## config.mk

```make
export PLATFORM = ihp-sg13g2
export DESIGN_NAME = universal_shift_reg
export DESIGN_NICKNAME = d
export VERILOG_FILES = /design/src/rtl/universal_shift_reg.sv
export SDC_FILE = /design/constraint.sdc
export NUM_CORES = 1
export LEC_CHECK = 0
export BUFFER_PORTS_ARGS = -buffer_cell sg13g2_buf_2
export CAP_MARGIN = 25
export CORE_AREA = 18 18 81 84
export CTS_BUF_LIST = sg13g2_buf_4 sg13g2_buf_8
export CTS_CLUSTER_SIZE = 5
export DETAILED_ROUTE_END_ITERATION = 10
export DIE_AREA = 0 0 99 102
export PLACE_DENSITY = 0.68
export REMOVE_ABC_BUFFERS = 1
export SETUP_SLACK_MARGIN = 0.2
export SLEW_MARGIN = 20
export SYNTH_ARGS = -nofsm -noshare
export SYNTH_HDL_FRONTEND = slang
export SYNTH_SLANG_ARGS = --single-unit
```

## constraint.sdc

```tcl
create_clock -name clk -period 0.95 [get_ports clk]
set_clock_uncertainty 0.05 [all_clocks]
set_input_delay 0.095 -clock clk [delete_from_list [all_inputs] [get_ports clk]]
set_output_delay 0.095 -clock clk [all_outputs]
set_load 0.01 [all_outputs]
```

## src/rtl/universal_shift_reg.sv

```systemverilog
// rtl/universal_shift_reg.sv - N-bit universal shift/rotate/load register with shift counter
//
// Purpose: N-bit register that can hold, shift or rotate STEP bits per enabled
// clock in either direction, parallel load, or clear. A shift counter marks each
// complete word transit with a one-cycle registered done pulse.
//
// Ports:
//   clk              rising-edge clock
//   reset            asynchronous active-high reset
//   en               operation enable (low = hold)
//   mode[2:0]        000 hold, 001 shr, 010 shl, 011 rotr, 100 rotl,
//                    101 load, 110 clear, 111 hold
//   serial_in_left   STEP bits entering the MSB end on shift right
//   serial_in_right  STEP bits entering the LSB end on shift left
//   parallel_in      load data
//   parallel_out     register contents
//   serial_out_left  top STEP bits of the register
//   serial_out_right bottom STEP bits of the register
//   shift_count      shift/rotate operations since load/clear, modulo N/STEP
//   done             one-cycle pulse after the N/STEP-th shift/rotate
module universal_shift_reg #(
  parameter int N    = 8,
  parameter int STEP = 1,
  localparam int CW  = ((N / STEP) > 2) ? $clog2(N / STEP) : 1
) (
  input  logic            clk,
  input  logic            reset,
  input  logic            en,
  input  logic [2:0]      mode,
  input  logic [STEP-1:0] serial_in_left,
  input  logic [STEP-1:0] serial_in_right,
  input  logic [N-1:0]    parallel_in,
  output logic [N-1:0]    parallel_out,
  output logic [STEP-1:0] serial_out_left,
  output logic [STEP-1:0] serial_out_right,
  output logic [CW-1:0]   shift_count,
  output logic            done
);

  if (N < 2 || STEP < 1 || STEP > N / 2 || (N % STEP) != 0) begin : g_bad_params
    $error("universal_shift_reg: illegal N/STEP combination");
  end

  localparam logic [2:0] MODE_HOLD  = 3'b000;
  localparam logic [2:0] MODE_SHR   = 3'b001;
  localparam logic [2:0] MODE_SHL   = 3'b010;
  localparam logic [2:0] MODE_ROTR  = 3'b011;
  localparam logic [2:0] MODE_ROTL  = 3'b100;
  localparam logic [2:0] MODE_LOAD  = 3'b101;
  localparam logic [2:0] MODE_CLEAR = 3'b110;

  // Final count value of a word transit; reaching it wraps the counter.
  localparam logic [CW-1:0] LAST_COUNT = CW'(N / STEP - 1);

  logic [N-1:0]  q_q, q_d;
  logic [CW-1:0] count_q, count_d;
  logic          done_q, done_d;
  logic          advance;

  always_comb begin
    q_d     = q_q;
    count_d = count_q;
    done_d  = 1'b0;
    advance = 1'b0;

    if (en) begin
      case (mode)
        MODE_HOLD: ;
        MODE_SHR: begin
          q_d     = {serial_in_left, q_q[N-1:STEP]};
          advance = 1'b1;
        end
        MODE_SHL: begin
          q_d     = {q_q[N-1-STEP:0], serial_in_right};
          advance = 1'b1;
        end
        MODE_ROTR: begin
          q_d     = {q_q[STEP-1:0], q_q[N-1:STEP]};
          advance = 1'b1;
        end
        MODE_ROTL: begin
          q_d     = {q_q[N-1-STEP:0], q_q[N-1 -: STEP]};
          advance = 1'b1;
        end
        MODE_LOAD: begin
          q_d     = parallel_in;
          count_d = '0;
        end
        MODE_CLEAR: begin
          q_d     = '0;
          count_d = '0;
        end
        default: ;  // reserved encoding behaves as hold
      endcase
    end

    // Counting is per operation, independent of direction.
    if (advance) begin
      if (count_q == LAST_COUNT) begin
        count_d = '0;
        done_d  = 1'b1;
      end else begin
        count_d = count_q + 1'b1;
      end
    end
  end

  always_ff @(posedge clk or posedge reset) begin
    if (reset) begin
      q_q     <= '0;
      count_q <= '0;
      done_q  <= 1'b0;
    end else begin
      q_q     <= q_d;
      count_q <= count_d;
      done_q  <= done_d;
    end
  end

  assign parallel_out     = q_q;
  assign serial_out_left  = q_q[N-1 -: STEP];
  assign serial_out_right = q_q[STEP-1:0];
  assign shift_count      = count_q;
  assign done             = done_q;

endmodule

```

# Word level (Yosys, flattened, before mapping)
# Cells that the tools add are included.
# op_classes
n_eq_ne	7
mux	9
reduce_logical	7
n_addsub	1
# ops
operator	n
8-bit one-hot mux with 6 select lines	1
3-bit equality test (second input constant)	4
3-bit two-way mux	4
3-bit by 2-bit equality test with 1-bit output (second input constant)	2
6-bit nonzero test	1
1-bit two-way mux	4
2-bit AND reduction	2
2-bit nonzero test	2
4-bit OR reduction	1
3-bit by 1-bit adder with 3-bit output (second input constant)	1
3-bit by 1-bit equality test with 1-bit output (second input constant)	1
2-bit OR reduction	1
# totals
inputBits	16
reg_bits	12
elab_cells	27
output_inout_bits	14

# Depth between registers and ports, before layout
# Gate-level depths: netlist of the first run.
# depth
word_depth	6
mapped_depth	7

# Least setup slack after synthesis of the first run
# OpenSTA, ideal clock, no wires.
# synth_timing
path_type	input port to flip-flop
start	in mode[0]
end	reg count_q[1] (netlist: shift_count[1])
stages	6
required_ns	0.781
setup_ns	0.119
arrival_time_ns	0.630
n_path_buf	3
setup_slack_ns	0.151
path_cell_list	buf_8 -> or3_1 -> nand3_1 -> buf_8 -> buf_16 -> a21o_1
# synth_between
elab_chain_len	6
elab_cells_between_ends	14
# synth_rtl
element	line	text
start, declared	29	input logic [2:0] mode,
3-bit equality test (tied with other cells)	67	case (mode)
4-bit OR reduction (no source line)	n/a	
1-bit two-way mux	67	
1-bit two-way mux	66	if (en) begin
2-bit nonzero test (no source line)	n/a	
2-bit AND reduction (no source line)	n/a	
end signal, assigned	115	count_q <= count_d;
end, declared	56	logic [CW-1:0] count_q, count_d;
# Several ways; a longest one is shown, not always the timed one.
# A chain may end at the register's enable or synchronous reset.

# Worst setup path in the final report of the first run
# layout_timing
start	reg q_q[6] (netlist: parallel_out[6])
end	reg q_q[5] (netlist: parallel_out[5])
# layout_between
elab_chain_len	1
# layout_rtl
element	line	text
start, declared	55	logic [N-1:0] q_q, q_d;
start signal, assigned	114	q_q <= q_d;
8-bit one-hot mux with 6 select lines	67	
# Every way passes these cells.

==> impl_summary.log, run 1 <==
INFO  metric outcome = finished, final reports clean
INFO  metric critPathMostFrequentCell = sg13g2_o21ai_1
INFO  metric cts.root.buffer_cell = sg13g2_buf_4
INFO  metric routed_wl = 3060 um
INFO  metric timing_hold_violations_final = 0
INFO  metric critPathMaxStageDelay = 210 ps
INFO  metric timing_max_transition_violations_final = 0
INFO  metric synth_compound_gate_area_share = 0.215
INFO  metric min_path_type = input pin to flop
INFO  metric max_cap_violations = 0
INFO  metric cts-buffers-inserted = 3
INFO  metric setup_viol = 0
INFO  metric ys_seq_area_frac = 0.410
INFO  metric synth-xor-area-share = 0.0203
INFO  metric setup.worst_path.start_class = flop
INFO  metric intPower = 1.10 mW
INFO  metric power.density = 780 nW/um^2
INFO  metric data_required_time_of_the_worst_path = 940 ps
INFO  metric critical_path_type = flop to flop
INFO  metric hold_start = parallel_in[0]
INFO  metric globalplace.congestion = 0.516
INFO  metric syn2layout_area_growth = 27.3%
INFO  metric reg2regPathDepth = 4
INFO  metric post_synth_most_frequent_cells = sg13g2_nand2_1, sg13g2_o21ai_1, sg13g2_dfrbpq_1, sg13g2_a221oi_1, sg13g2_nand3_1
INFO  metric port-buffer-count = 29
INFO  metric post-route-drc-count = 0
INFO  metric worstPathCellList = nand3_1 > o21ai_1 > a221oi_1 > o21ai_1
INFO  metric wire_per_inst = 22.5 um
INFO  metric dominantRegCellSynth = sg13g2_dfrbpq_1
INFO  metric place_hpwl = 2460 um
INFO  metric power.static_leakage = 144 nW
INFO  metric max_slew_margin = 0.920
INFO  metric final_min_period_over_clock_period = 0.749
INFO  metric netlist_instances = 91
INFO  metric htree_levels = 1
INFO  metric power.share.sequential = 0.613
INFO  metric synth.most_common_cell = sg13g2_nand2_1
INFO  metric via_count_of_the_first_global_routing_pass = 790
INFO  metric grt_pass1_wl = 4890 um
INFO  metric setup.reg_to_reg.worst_slack = 240 ps
INFO  metric max_freq = 1410 MHz
INFO  metric ios = 30
INFO  metric cp-end-kind = flop
INFO  metric grt_antenna_before_repair = 0
INFO  metric max-clock-path-buffers = 2
INFO  metric path_clk_slew = 40 ps
INFO  metric post_route_cells_drive_above_1_share = 0.331
INFO  metric p_switching = 322 uW
INFO  metric count_of_placed_standard_cells_including_taps = 124
INFO  metric timing.final.crit_period = 711 ps
INFO  metric drt-pass1-iter-count = 4
INFO  metric die_height = 102 um
INFO  metric synth.cell_area = 1430 um^2
INFO  metric overflow = 0
INFO  metric synthMuxAreaShare = 0
INFO  metric nWellTaps = 0
INFO  metric dieArea = 10,100 um^2
INFO  metric vias = 788
INFO  metric instances_no_fill = 136
INFO  metric drt.antenna.violating_nets = 0
INFO  metric synthDominantAreaCellType = sg13g2_dfrbpq_1
INFO  metric rsz0062_at_grt = true
INFO  metric dr.first_iter.drc_count = 45
INFO  metric worst-slew-pin-transition = 200 ps
INFO  metric fp.coreArea = 4010 um^2
INFO  metric cts_sinks = 12
INFO  metric track_usage = 0.0435
INFO  metric ff_latch_count_synth = 12
INFO  metric num_antenna_cells = 0
INFO  metric whs = 125 ps
INFO  metric timing.rr.end = parallel_out[5]
INFO  metric crit-reg2reg-launch = parallel_out[6]
INFO  metric number_of_warning_messages_in_the_yosys_log = 1
INFO  metric drv_fanout = 0
INFO  metric start_util = 0.357
INFO  metric ys_top_cells_by_area = sg13g2_dfrbpq_1, sg13g2_o21ai_1, sg13g2_a221oi_1, sg13g2_nand2_1, sg13g2_buf_8
INFO  metric accumulated_negative_setup_slack = 0 ps
INFO  metric p_sw_frac = 0.226
INFO  metric worst_hold_path.endpoint = parallel_out[0]
INFO  metric nNetsFinal = 154
INFO  metric avgViaCountPerCell = 5.79
INFO  metric rows = 17
INFO  metric die-width = 99 um
INFO  metric post-layout-total-power = 1.42 mW
INFO  metric grt_start_max_net_pins = 9
INFO  metric crit_buf_inv = 0
INFO  metric vdd_drop_max = 0.00363 V
INFO  metric critPathArrivalTime = 700 ps
INFO  metric cpMaxStageDelayCell = sg13g2_dfrbpq_2
INFO  metric worstSkewPairLatency = 170 ps
INFO  metric critical_path.max_fanout = 5
INFO  metric cts_tree = built
INFO  metric holdPathStages = 3
INFO  metric critPathTopFamily = compound AO/OA/AOI/OAI gates
INFO  metric synth_comb_area_leader = simple AND/OR/NAND/NOR gates
INFO  metric synth_simple_gate_area_share = 0.237
INFO  metric pwr-share-comb = 0.235
INFO  metric share_of_total_power_in_the_clock_network = 0.152
INFO  metric ys_types = 24
INFO  metric post-synth-top-area-fraction = 0.410
INFO  metric avg_synthesized_cell_area = 15.8 um^2
## how the worst max path moves through the flow
| stage | startpoint | end | cells after the start |
|---|---|---|---|
| after floorplan | mode[0] | shift_count[1] | 3 |
| after global placement | mode[1] | parallel_out[3] | 6 |
| after detailed placement | mode[0] | parallel_out[5] | 6 |
| after CTS | mode[1] | parallel_out[3] | 6 |
| after global routing | parallel_out[7] | parallel_out[0] | 4 |
| final | parallel_out[6] | parallel_out[5] | 4 |
## metrics by stage
| step | area (um^2) | setup slack [ps] | util |
|---|---|---|---|
| after floorplan | 1280 | 24.8 | - |
| after global placement | 1630 | 50.6 | 0.407 |
| after detailed placement | 1630 | 17.1 | 0.407 |
| after CTS | 1680 | 202 | 0.419 |
| after global routing | 1830 | 170 | 0.455 |
| final | 1830 | 239 | 0.455 |
## layout make-up
type / instances / area, um^2
Clock buffer: 3 / 43.5
Fill cell: 264 / 2180
Inverter: 3 / 16.3
Multi-Input combinational cell: 68 / 682
Sequential cell: 12 / 595
Timing Repair Buffer: 50 / 488
## worst register-to-register path: cells and delay by family, from the launching register on
kind / cells / stage delay (ps)
AOI/OAI and AO/OA: 3 / 230
DFF: 1 / 210
and+or+nand+nor: 1 / 90
## layout by cell type (no fill, tap or decap), types with 2 or more instances in the layout
cell type,count
sg13g2_a21o_1,2
sg13g2_a21oi_1,2
sg13g2_a221oi_1,8
sg13g2_a22oi_1,2
sg13g2_and3_1,2
sg13g2_buf_1,15
sg13g2_buf_2,31
sg13g2_buf_4,5
sg13g2_dfrbpq_1,8
sg13g2_dfrbpq_2,4
sg13g2_inv_1,3
sg13g2_nand2_1,15
sg13g2_nand2b_1,4
sg13g2_nand3_1,7
sg13g2_nand3b_1,2
sg13g2_o21ai_1,14
sg13g2_xnor2_1,2
## registers in the layout, summed over array words and instances (netlist names)
register	cells
parallel_out	8
shift_count	3
done	1
## what timing repair did
action	CTS	global route
hold buffers	0	0
gates resized for setup	2	14
endpoints found under the setup margin	2	11
setup buffers	0	9
pin swaps	0	9
## layer usage
metal / GRT usage / wire, um / up-vias / share of wire
Metal1: - / - / 426 / -
Metal2: 0.108 / 1790 / 356 / 0.59
Metal3: 0.0695 / 1250 / 6 / 0.41
Metal4: 0 / 15 / 0 / 0.0049
Metal5: 0 / 0 / - / 0
## power groups by stage
| stage | Sequential [mW] | Combinational (mW) | Clock (mW) |
|---|---|---|---|
| 2_1_floorplan | 0.883 | 0.123 | 0 |
| 4_1_cts | 0.875 | 0.294 | 0.219 |
| 6_report | 0.873 | 0.335 | 0.216 |
| 3_3_place_gp | 0.876 | 0.286 | 0 |
| 5_1_grt | 0.886 | 0.373 | 0.243 |
| 3_5_place_dp | 0.881 | 0.292 | 0 |
## cell families (layout without fill, tap and decap cells)
logic type,after synthesis,after routing
compound gates,28,28
xor+xnor,2,2
buf+inv,11,56
flops,12,12
simple gates,38,38
(Power assumes the default switching activity.)
==> inputs of run 2 (changes only) <==
Clock period 0.95 ns to 0.8 ns, I/O delays scaled along.
==> impl_summary.log, run 2 (synthesis results as in run 1) <==
INFO  metric outcome = finished, final reports clean
INFO  metric place_hpwl = 2710 um (+10%)
INFO  metric power.share.sequential = 0.544 (-0.069)
INFO  metric die-width = 99 um (unchanged)
INFO  metric die_height = 102 um (unchanged)
INFO  metric overflow = 0 (unchanged)
INFO  metric nWellTaps = 0 (unchanged)
INFO  metric worstSkewPairLatency = 170 ps (about the same)
INFO  metric max_cap_violations = 0 (unchanged)
INFO  metric power.density = 884 nW/um^2 (+13%)
INFO  metric final.fill_count = 228 (-14%)
INFO  metric cts.root.buffer_cell = sg13g2_buf_4
INFO  metric cpMaxStageDelayCell = sg13g2_dfrbpq_2
INFO  metric syn2layout_area_growth = 54.8%
INFO  metric global_route.usage.metal2 = 0.150 (+0.0418)
INFO  metric post-route-drc-count = 0 (unchanged)
INFO  metric timing_max_transition_violations_final = 0 (unchanged)
INFO  metric setup.worst_path.start_class = flop
INFO  metric critPathTopFamily = flip-flops
INFO  metric rows = 17 (unchanged)
INFO  metric largest_reg_flops = 8 (unchanged)
INFO  metric critPathArrivalTime = 730 ps (+30 ps)
INFO  metric global_route_hottest_layer = Metal2
INFO  metric cts_sinks = 12 (unchanged)
INFO  metric timing.final.crit_period = 739 ps (+27.3 ps)
INFO  metric post-layout-total-power = 1.96 mW (+38%)
INFO  metric critical_path_type = flop to flop
INFO  metric rsz0062_at_grt = true
INFO  metric most-common-layout-cells = sg13g2_buf_2, sg13g2_buf_1, sg13g2_o21ai_1, sg13g2_buf_8
INFO  metric start_util = 0.357 (unchanged)
INFO  metric worstPathCellList = nand3b_1 > a21oi_2 > a221oi_1 > o21ai_1
INFO  metric num_antenna_cells = 0 (unchanged)
INFO  metric count_of_placed_standard_cells_including_taps = 130 (+4.8%)
INFO  metric cts-buffers-inserted = 3 (unchanged)
INFO  metric globalplace.congestion = 0.519 (+0.62%)
INFO  metric finish.utilization = 0.553 (+0.0982)
INFO  metric holdBufCountCts = 0 (unchanged)
INFO  metric routed_wl = 3690 um (+20%)
INFO  metric global_routing_metal4_resource_utilization = 0 (unchanged)
INFO  metric via_count_of_the_first_global_routing_pass = 869 (+10%)
INFO  metric dr.first_iter.drc_count = 108 (+140%)
INFO  metric worst-slew-pin-transition = 160 ps (-40.1 ps)
INFO  metric critPathMaxStageDelay = 230 ps (+20 ps)
INFO  metric pwr-share-comb = 0.325 (+0.090)
INFO  metric cp-end-kind = flop
INFO  metric data_required_time_of_the_worst_path = 790 ps (-150 ps)
INFO  metric instances_no_fill = 153 (+13%)
INFO  metric cts_tree = built
INFO  metric place_ws = -111 ps (-128 ps)
INFO  metric drt-pass1-iter-count = 4 (unchanged)
INFO  metric dieArea = 10,100 um^2 (unchanged)
INFO  metric worst_hold_path.endpoint = parallel_out[0]
INFO  metric crit-reg2reg-launch = parallel_out[7]
INFO  metric vdd_drop_max = 0.00329 V (-9.6%)
INFO  metric max_freq = 1350 MHz (-3.7%)
INFO  metric hold_start = parallel_in[0]
INFO  metric p_switching = 453 uW (+41%)
INFO  metric final_min_period_over_clock_period = 0.923 (+0.175)
INFO  metric setup.reg_to_reg.worst_slack = 60 ps (-180 ps)
INFO  metric timing.rr.end = parallel_out[0]
INFO  metric accumulated_negative_setup_slack = 0 ps (unchanged)
INFO  metric nNetsFinal = 171 (+11%)
INFO  metric port-buffer-count = 29 (unchanged)
INFO  metric timing_hold_violations_final = 0 (unchanged)
INFO  metric wire_per_inst = 24.1 um (+7.1%)
INFO  metric critical_path.max_fanout = 5 (unchanged)
INFO  metric track_usage = 0.0524 (+0.00887)
INFO  metric vias = 881 (+12%)
INFO  metric path_clk_slew = 40 ps (about the same)
INFO  metric reg2regPathDepth = 4 (unchanged)
INFO  metric globalRoutemetal3Util = 0.0680 (-0.00149)
INFO  metric grt_start_max_net_pins = 9 (unchanged)
INFO  metric min_path_type = input pin to flop
INFO  metric setup_viol = 0 (unchanged)
INFO  metric share_of_total_power_in_the_clock_network = 0.131 (-0.021)
INFO  metric fp.coreArea = 4010 um^2 (unchanged)
INFO  metric htree_levels = 1 (unchanged)
INFO  metric p_sw_frac = 0.231 (+0.00532)
INFO  metric max-clock-path-buffers = 2 (unchanged)
INFO  metric ios = 30 (unchanged)
INFO  metric avgViaCountPerCell = 5.76 (-0.62%)
INFO  metric finalWorstSetupSlack = 61.4 ps (-177 ps)
INFO  metric drv_fanout = 0 (unchanged)
INFO  metric intPower = 1.51 mW (+37%)
INFO  metric post_route_cells_drive_above_1_share = 0.431 (+0.100)
INFO  metric max_slew_margin = 0.936 (+0.0160)
INFO  metric power.static_leakage = 131 nW (-8.9%)
INFO  metric crit_buf_inv = 0 (unchanged)
INFO  metric drt.antenna.violating_nets = 0 (unchanged)
INFO  metric leading_cell_type_in_the_layout_fill_and_taps_excluded = sg13g2_buf_2
INFO  metric grt_pass1_wl = 5730 um (+17%)
INFO  metric holdPathStages = 3 (unchanged)
INFO  metric grt_antenna_before_repair = 0 (unchanged)
-- run 2: changes by cell type in the layout (fill, tap and decap cells not counted), moves of 2 or more --
cell | previous run | this run
sg13g2_buf_8 | 1 | 13
sg13g2_buf_1 | 15 | 24
sg13g2_dfrbpq_1 | 8 | 1
sg13g2_dfrbpq_2 | 4 | 11
sg13g2_buf_2 | 31 | 25
sg13g2_nand2_1 | 15 | 11
sg13g2_nand2_2 | 0 | 4
sg13g2_a21oi_1 | 2 | 0
sg13g2_a21oi_2 | 0 | 2
-- run 2: per-stage QoR --
stage | area, um^2 | hold WS (ps)
4_1_cts | 2030 | 104
3_5_place_dp | 1700 | 241
3_3_place_gp | 1700 | 242
5_1_grt | 2220 | 112
2_1_floorplan | 1280 | 138
6_report | 2220 | 108
-- run 2: what timing repair did --
action                     in CTS  in global routing
resized for setup              23                 18
pin swaps                      11                 13
setup buffers                  14                  6
setup endpoints to repair      25                 25
-- run 2: routing by layer --
layer | up-vias | wire length (um)
Metal5 | - | 0
Metal4 | 0 | 86
Metal3 | 22 | 1340
Metal2 | 399 | 2260
Metal1 | 460 | -
-- run 2: worst max-delay path by stage --
stage                          from               to  slack (ps)  depth (start not counted)
global route        parallel_out[6]  parallel_out[5]           2                          4
detailed placement          mode[1]  parallel_out[7]        -110                          6
floorplan                   mode[0]   shift_count[1]        -110                          3
CTS                 parallel_out[4]  parallel_out[3]          80                          4
finish              parallel_out[7]  parallel_out[0]          60                          4
global placement            mode[1]  parallel_out[6]         -60                          6
-- run 2: layout make-up --
type	instances	area [um^2]	share of cell area
timing repair buffer	67	842	0.379
clock buffer	3	43.5	0.0196
multi-input combinational	68	709	0.320
sequential	12	608	0.274
inverter	3	16.3	0.00736
-- run 2: worst min-delay path, cell delays in order --
cell,delay (ps)
sg13g2_buf_2,50
sg13g2_a221oi_1,60
sg13g2_o21ai_1,70
-- run 2: power by group through the flow --
stage | clock network (mW) | logic (mW) | registers, mW
global route | 0.278 | 0.689 | 1.08
CTS | 0.263 | 0.503 | 1.06
global placement | 0 | 0.359 | 1.04
floorplan | 0 | 0.146 | 1.05
detailed placement | 0 | 0.372 | 1.04
finish | 0.258 | 0.637 | 1.07
==> inputs of run 3 (changes only) <==
Settings changed: CORE_AREA 18 18 81 84 to unset, CORE_UTILIZATION set to 30, DIE_AREA 0 0 99 102 to unset, PLACE_DENSITY 0.68 to 0.58.
==> impl_summary.log, run 3 (synthesis results as in run 1) <==
INFO  metric outcome = finished, final reports clean
INFO  metric globalRoutemetal3Util = 0.0761 (+0.00806)
INFO  metric accumulated_negative_setup_slack = 0 ps (unchanged)
INFO  metric routed_wl = 3620 um (-1.8%)
INFO  metric vias = 879 (-0.23%)
INFO  metric cts-buffers-inserted = 3 (unchanged)
INFO  metric data_required_time_of_the_worst_path = 670 ps (-120 ps)
INFO  metric finalInstanceArea = 2250 um^2 (+1.6%)
INFO  metric cts.root.buffer_cell = sg13g2_buf_4
INFO  metric start_util = 0.325 (-0.0325)
INFO  metric die-width = 104 um (+5.2%)
INFO  metric drt-pass1-iter-count = 4 (unchanged)
INFO  metric worst-slew-pin-transition = 160 ps (-0.245 ps)
INFO  metric critical_path_type = flop to output pin
INFO  metric ios = 30 (unchanged)
INFO  metric dr.first_iter.drc_count = 59 (-45%)
INFO  metric nNetsFinal = 171 (unchanged)
INFO  metric area_of_combinational_cells_with_multiple_inputs = 709 um^2 (unchanged)
INFO  metric max_freq = 1360 MHz (+0.12%)
INFO  metric globalplace.congestion = 0.513 (-1.2%)
INFO  metric place_hpwl = 2650 um (-1.9%)
INFO  metric nWellTaps = 0 (unchanged)
INFO  metric leading_cell_type_in_the_layout_fill_and_taps_excluded = sg13g2_buf_2
INFO  metric power.density = 872 nW/um^2 (-1.4%)
INFO  metric fp.coreArea = 4410 um^2 (+10%)
INFO  metric max_cap_violations = 0 (unchanged)
INFO  metric largest_reg_flops = 8 (unchanged)
INFO  metric whs = 122 ps (+13.5 ps)
INFO  metric most-common-layout-cells = sg13g2_buf_2, sg13g2_buf_1, sg13g2_o21ai_1, sg13g2_buf_8, sg13g2_nand2_1
INFO  metric regArea = 604 um^2 (-0.60%)
INFO  metric die_height = 104 um (+2.1%)
INFO  metric timing.final.crit_period = 738 ps (-0.894 ps)
INFO  metric place_ws = -106 ps (+4.63 ps)
INFO  metric cts_tree = built
INFO  metric setup.worst_path.start_class = flop
INFO  metric post-route-drc-count = 0 (unchanged)
INFO  metric htree_levels = 1 (unchanged)
INFO  metric grt_antenna_before_repair = 0 (unchanged)
INFO  metric grt_start_max_net_pins = 9 (unchanged)
INFO  metric post_route_cells_drive_above_1_share = 0.425 (-0.00654)
INFO  metric final_min_period_over_clock_period = 0.922 (-0.00112)
INFO  metric global_routing_metal4_resource_utilization = 0 (unchanged)
INFO  metric min_path_type = input pin to flop
INFO  metric wire_per_inst = 23.7 um (-1.8%)
INFO  metric num_antenna_cells = 0 (unchanged)
INFO  metric place_area = 1730 um^2 (+1.5%)
INFO  metric max-clock-path-buffers = 2 (unchanged)
INFO  metric avgViaCountPerCell = 5.75 (-0.23%)
INFO  metric vdd_drop_max = 0.00511 V (+56%)
INFO  metric port-buffer-count = 29 (unchanged)
INFO  metric final.fill_count = 270 (+18%)
INFO  metric timing_max_transition_violations_final = 0 (unchanged)
INFO  metric global_route.usage.metal2 = 0.111 (-0.0386)
INFO  metric timing_hold_violations_final = 0 (unchanged)
INFO  metric grt_pass1_wl = 5470 um (-4.5%)
INFO  metric power.static_leakage = 154 nW (+17%)
INFO  metric holdBufCountCts = 0 (unchanged)
INFO  metric rsz0062_at_grt = true
INFO  metric max_slew_margin = 0.936 (about the same)
INFO  metric critPathArrivalTime = 610 ps (-120 ps)
INFO  metric finalWorstSetupSlack = 62.3 ps (+0.894 ps)
INFO  metric path_clk_slew = 50 ps (about the same)
INFO  metric post-layout-total-power = 1.96 mW (+0.17%)
INFO  metric syn2layout_area_growth = 57.2%
INFO  metric dieArea = 10,800 um^2 (+7.4%)
INFO  metric worstSkewPairLatency = 170 ps (about the same)
INFO  metric drt.antenna.violating_nets = 0 (unchanged)
INFO  metric setup_viol = 0 (unchanged)
INFO  metric cp-end-kind = output pin
INFO  metric rows = 17 (unchanged)
INFO  metric via_count_of_the_first_global_routing_pass = 867 (-0.23%)
INFO  metric overflow = 0 (unchanged)
INFO  metric cts_sinks = 12 (unchanged)
INFO  metric critical_path.max_fanout = 3 (-2)
INFO  metric track_usage = 0.0458 (-0.00657)
INFO  metric drv_fanout = 0 (unchanged)
INFO  metric global_route_hottest_layer = Metal2
## run 3: cell count changes in the layout (fill, tap and decap cells not counted)
| cell | change |
|---|---|
| sg13g2_dfrbpq_1 | +2 |
| sg13g2_dfrbpq_2 | -2 |
| sg13g2_buf_1 | -1 |
| sg13g2_buf_16 | +1 |
## run 3: area by class of cell
cell class | count | share of cell area
timing repair buffer | 67 | 0.391
multi-input combinational | 68 | 0.315
inverter | 3 | 0.00725
clock buffer | 3 | 0.0193
sequential | 12 | 0.268
## run 3: worst paths after layout
check,slack (ps),end,cells past startpoint,start
max in group asynchronous,350,parallel_out[1],3,reset
min,120,parallel_out[7],4,mode[0]
max reg2reg,70,parallel_out[6],5,parallel_out[7]
min reg2reg,260,parallel_out[1],2,parallel_out[1]
min in group asynchronous,160,shift_count[0],2,reset
max,60,parallel_out[7],3,parallel_out[7]
## run 3: metrics by stage
stage,utilization,instances
finish,0.511,153
floorplan,-,83
CTS,0.464,146
global route,0.511,153
detailed placement,0.392,134
global placement,0.392,134
## run 3: critical path: stages, from the launching register on
cell and delay (ps):
sg13g2_dfrbpq_2 200, sg13g2_buf_1 80, sg13g2_buf_8 70, sg13g2_buf_2 70
## run 3: where the power goes
part / total [mW] / switching, mW / internal (mW)
clock: 0.271 / 0.133 / 0.138
combinational: 0.632 / 0.231 / 0.401
sequential: 1.06 / 0.0879 / 0.974
total: 1.96 / 0.452 / 1.51
## run 3: what timing repair did
item,in CTS,in global routing
pin swaps,18,14
endpoints found under the setup margin,25,25
cloned,0,0
gates resized for setup,30,13
endpoints found under the hold margin,0,0
setup buffers,9,7
## run 3: metal layers
metal / vias up / wire, um
Metal1: 459 / -
Metal2: 406 / 1890
Metal3: 14 / 1670
Metal4: 0 / 57
Metal5: - / 0
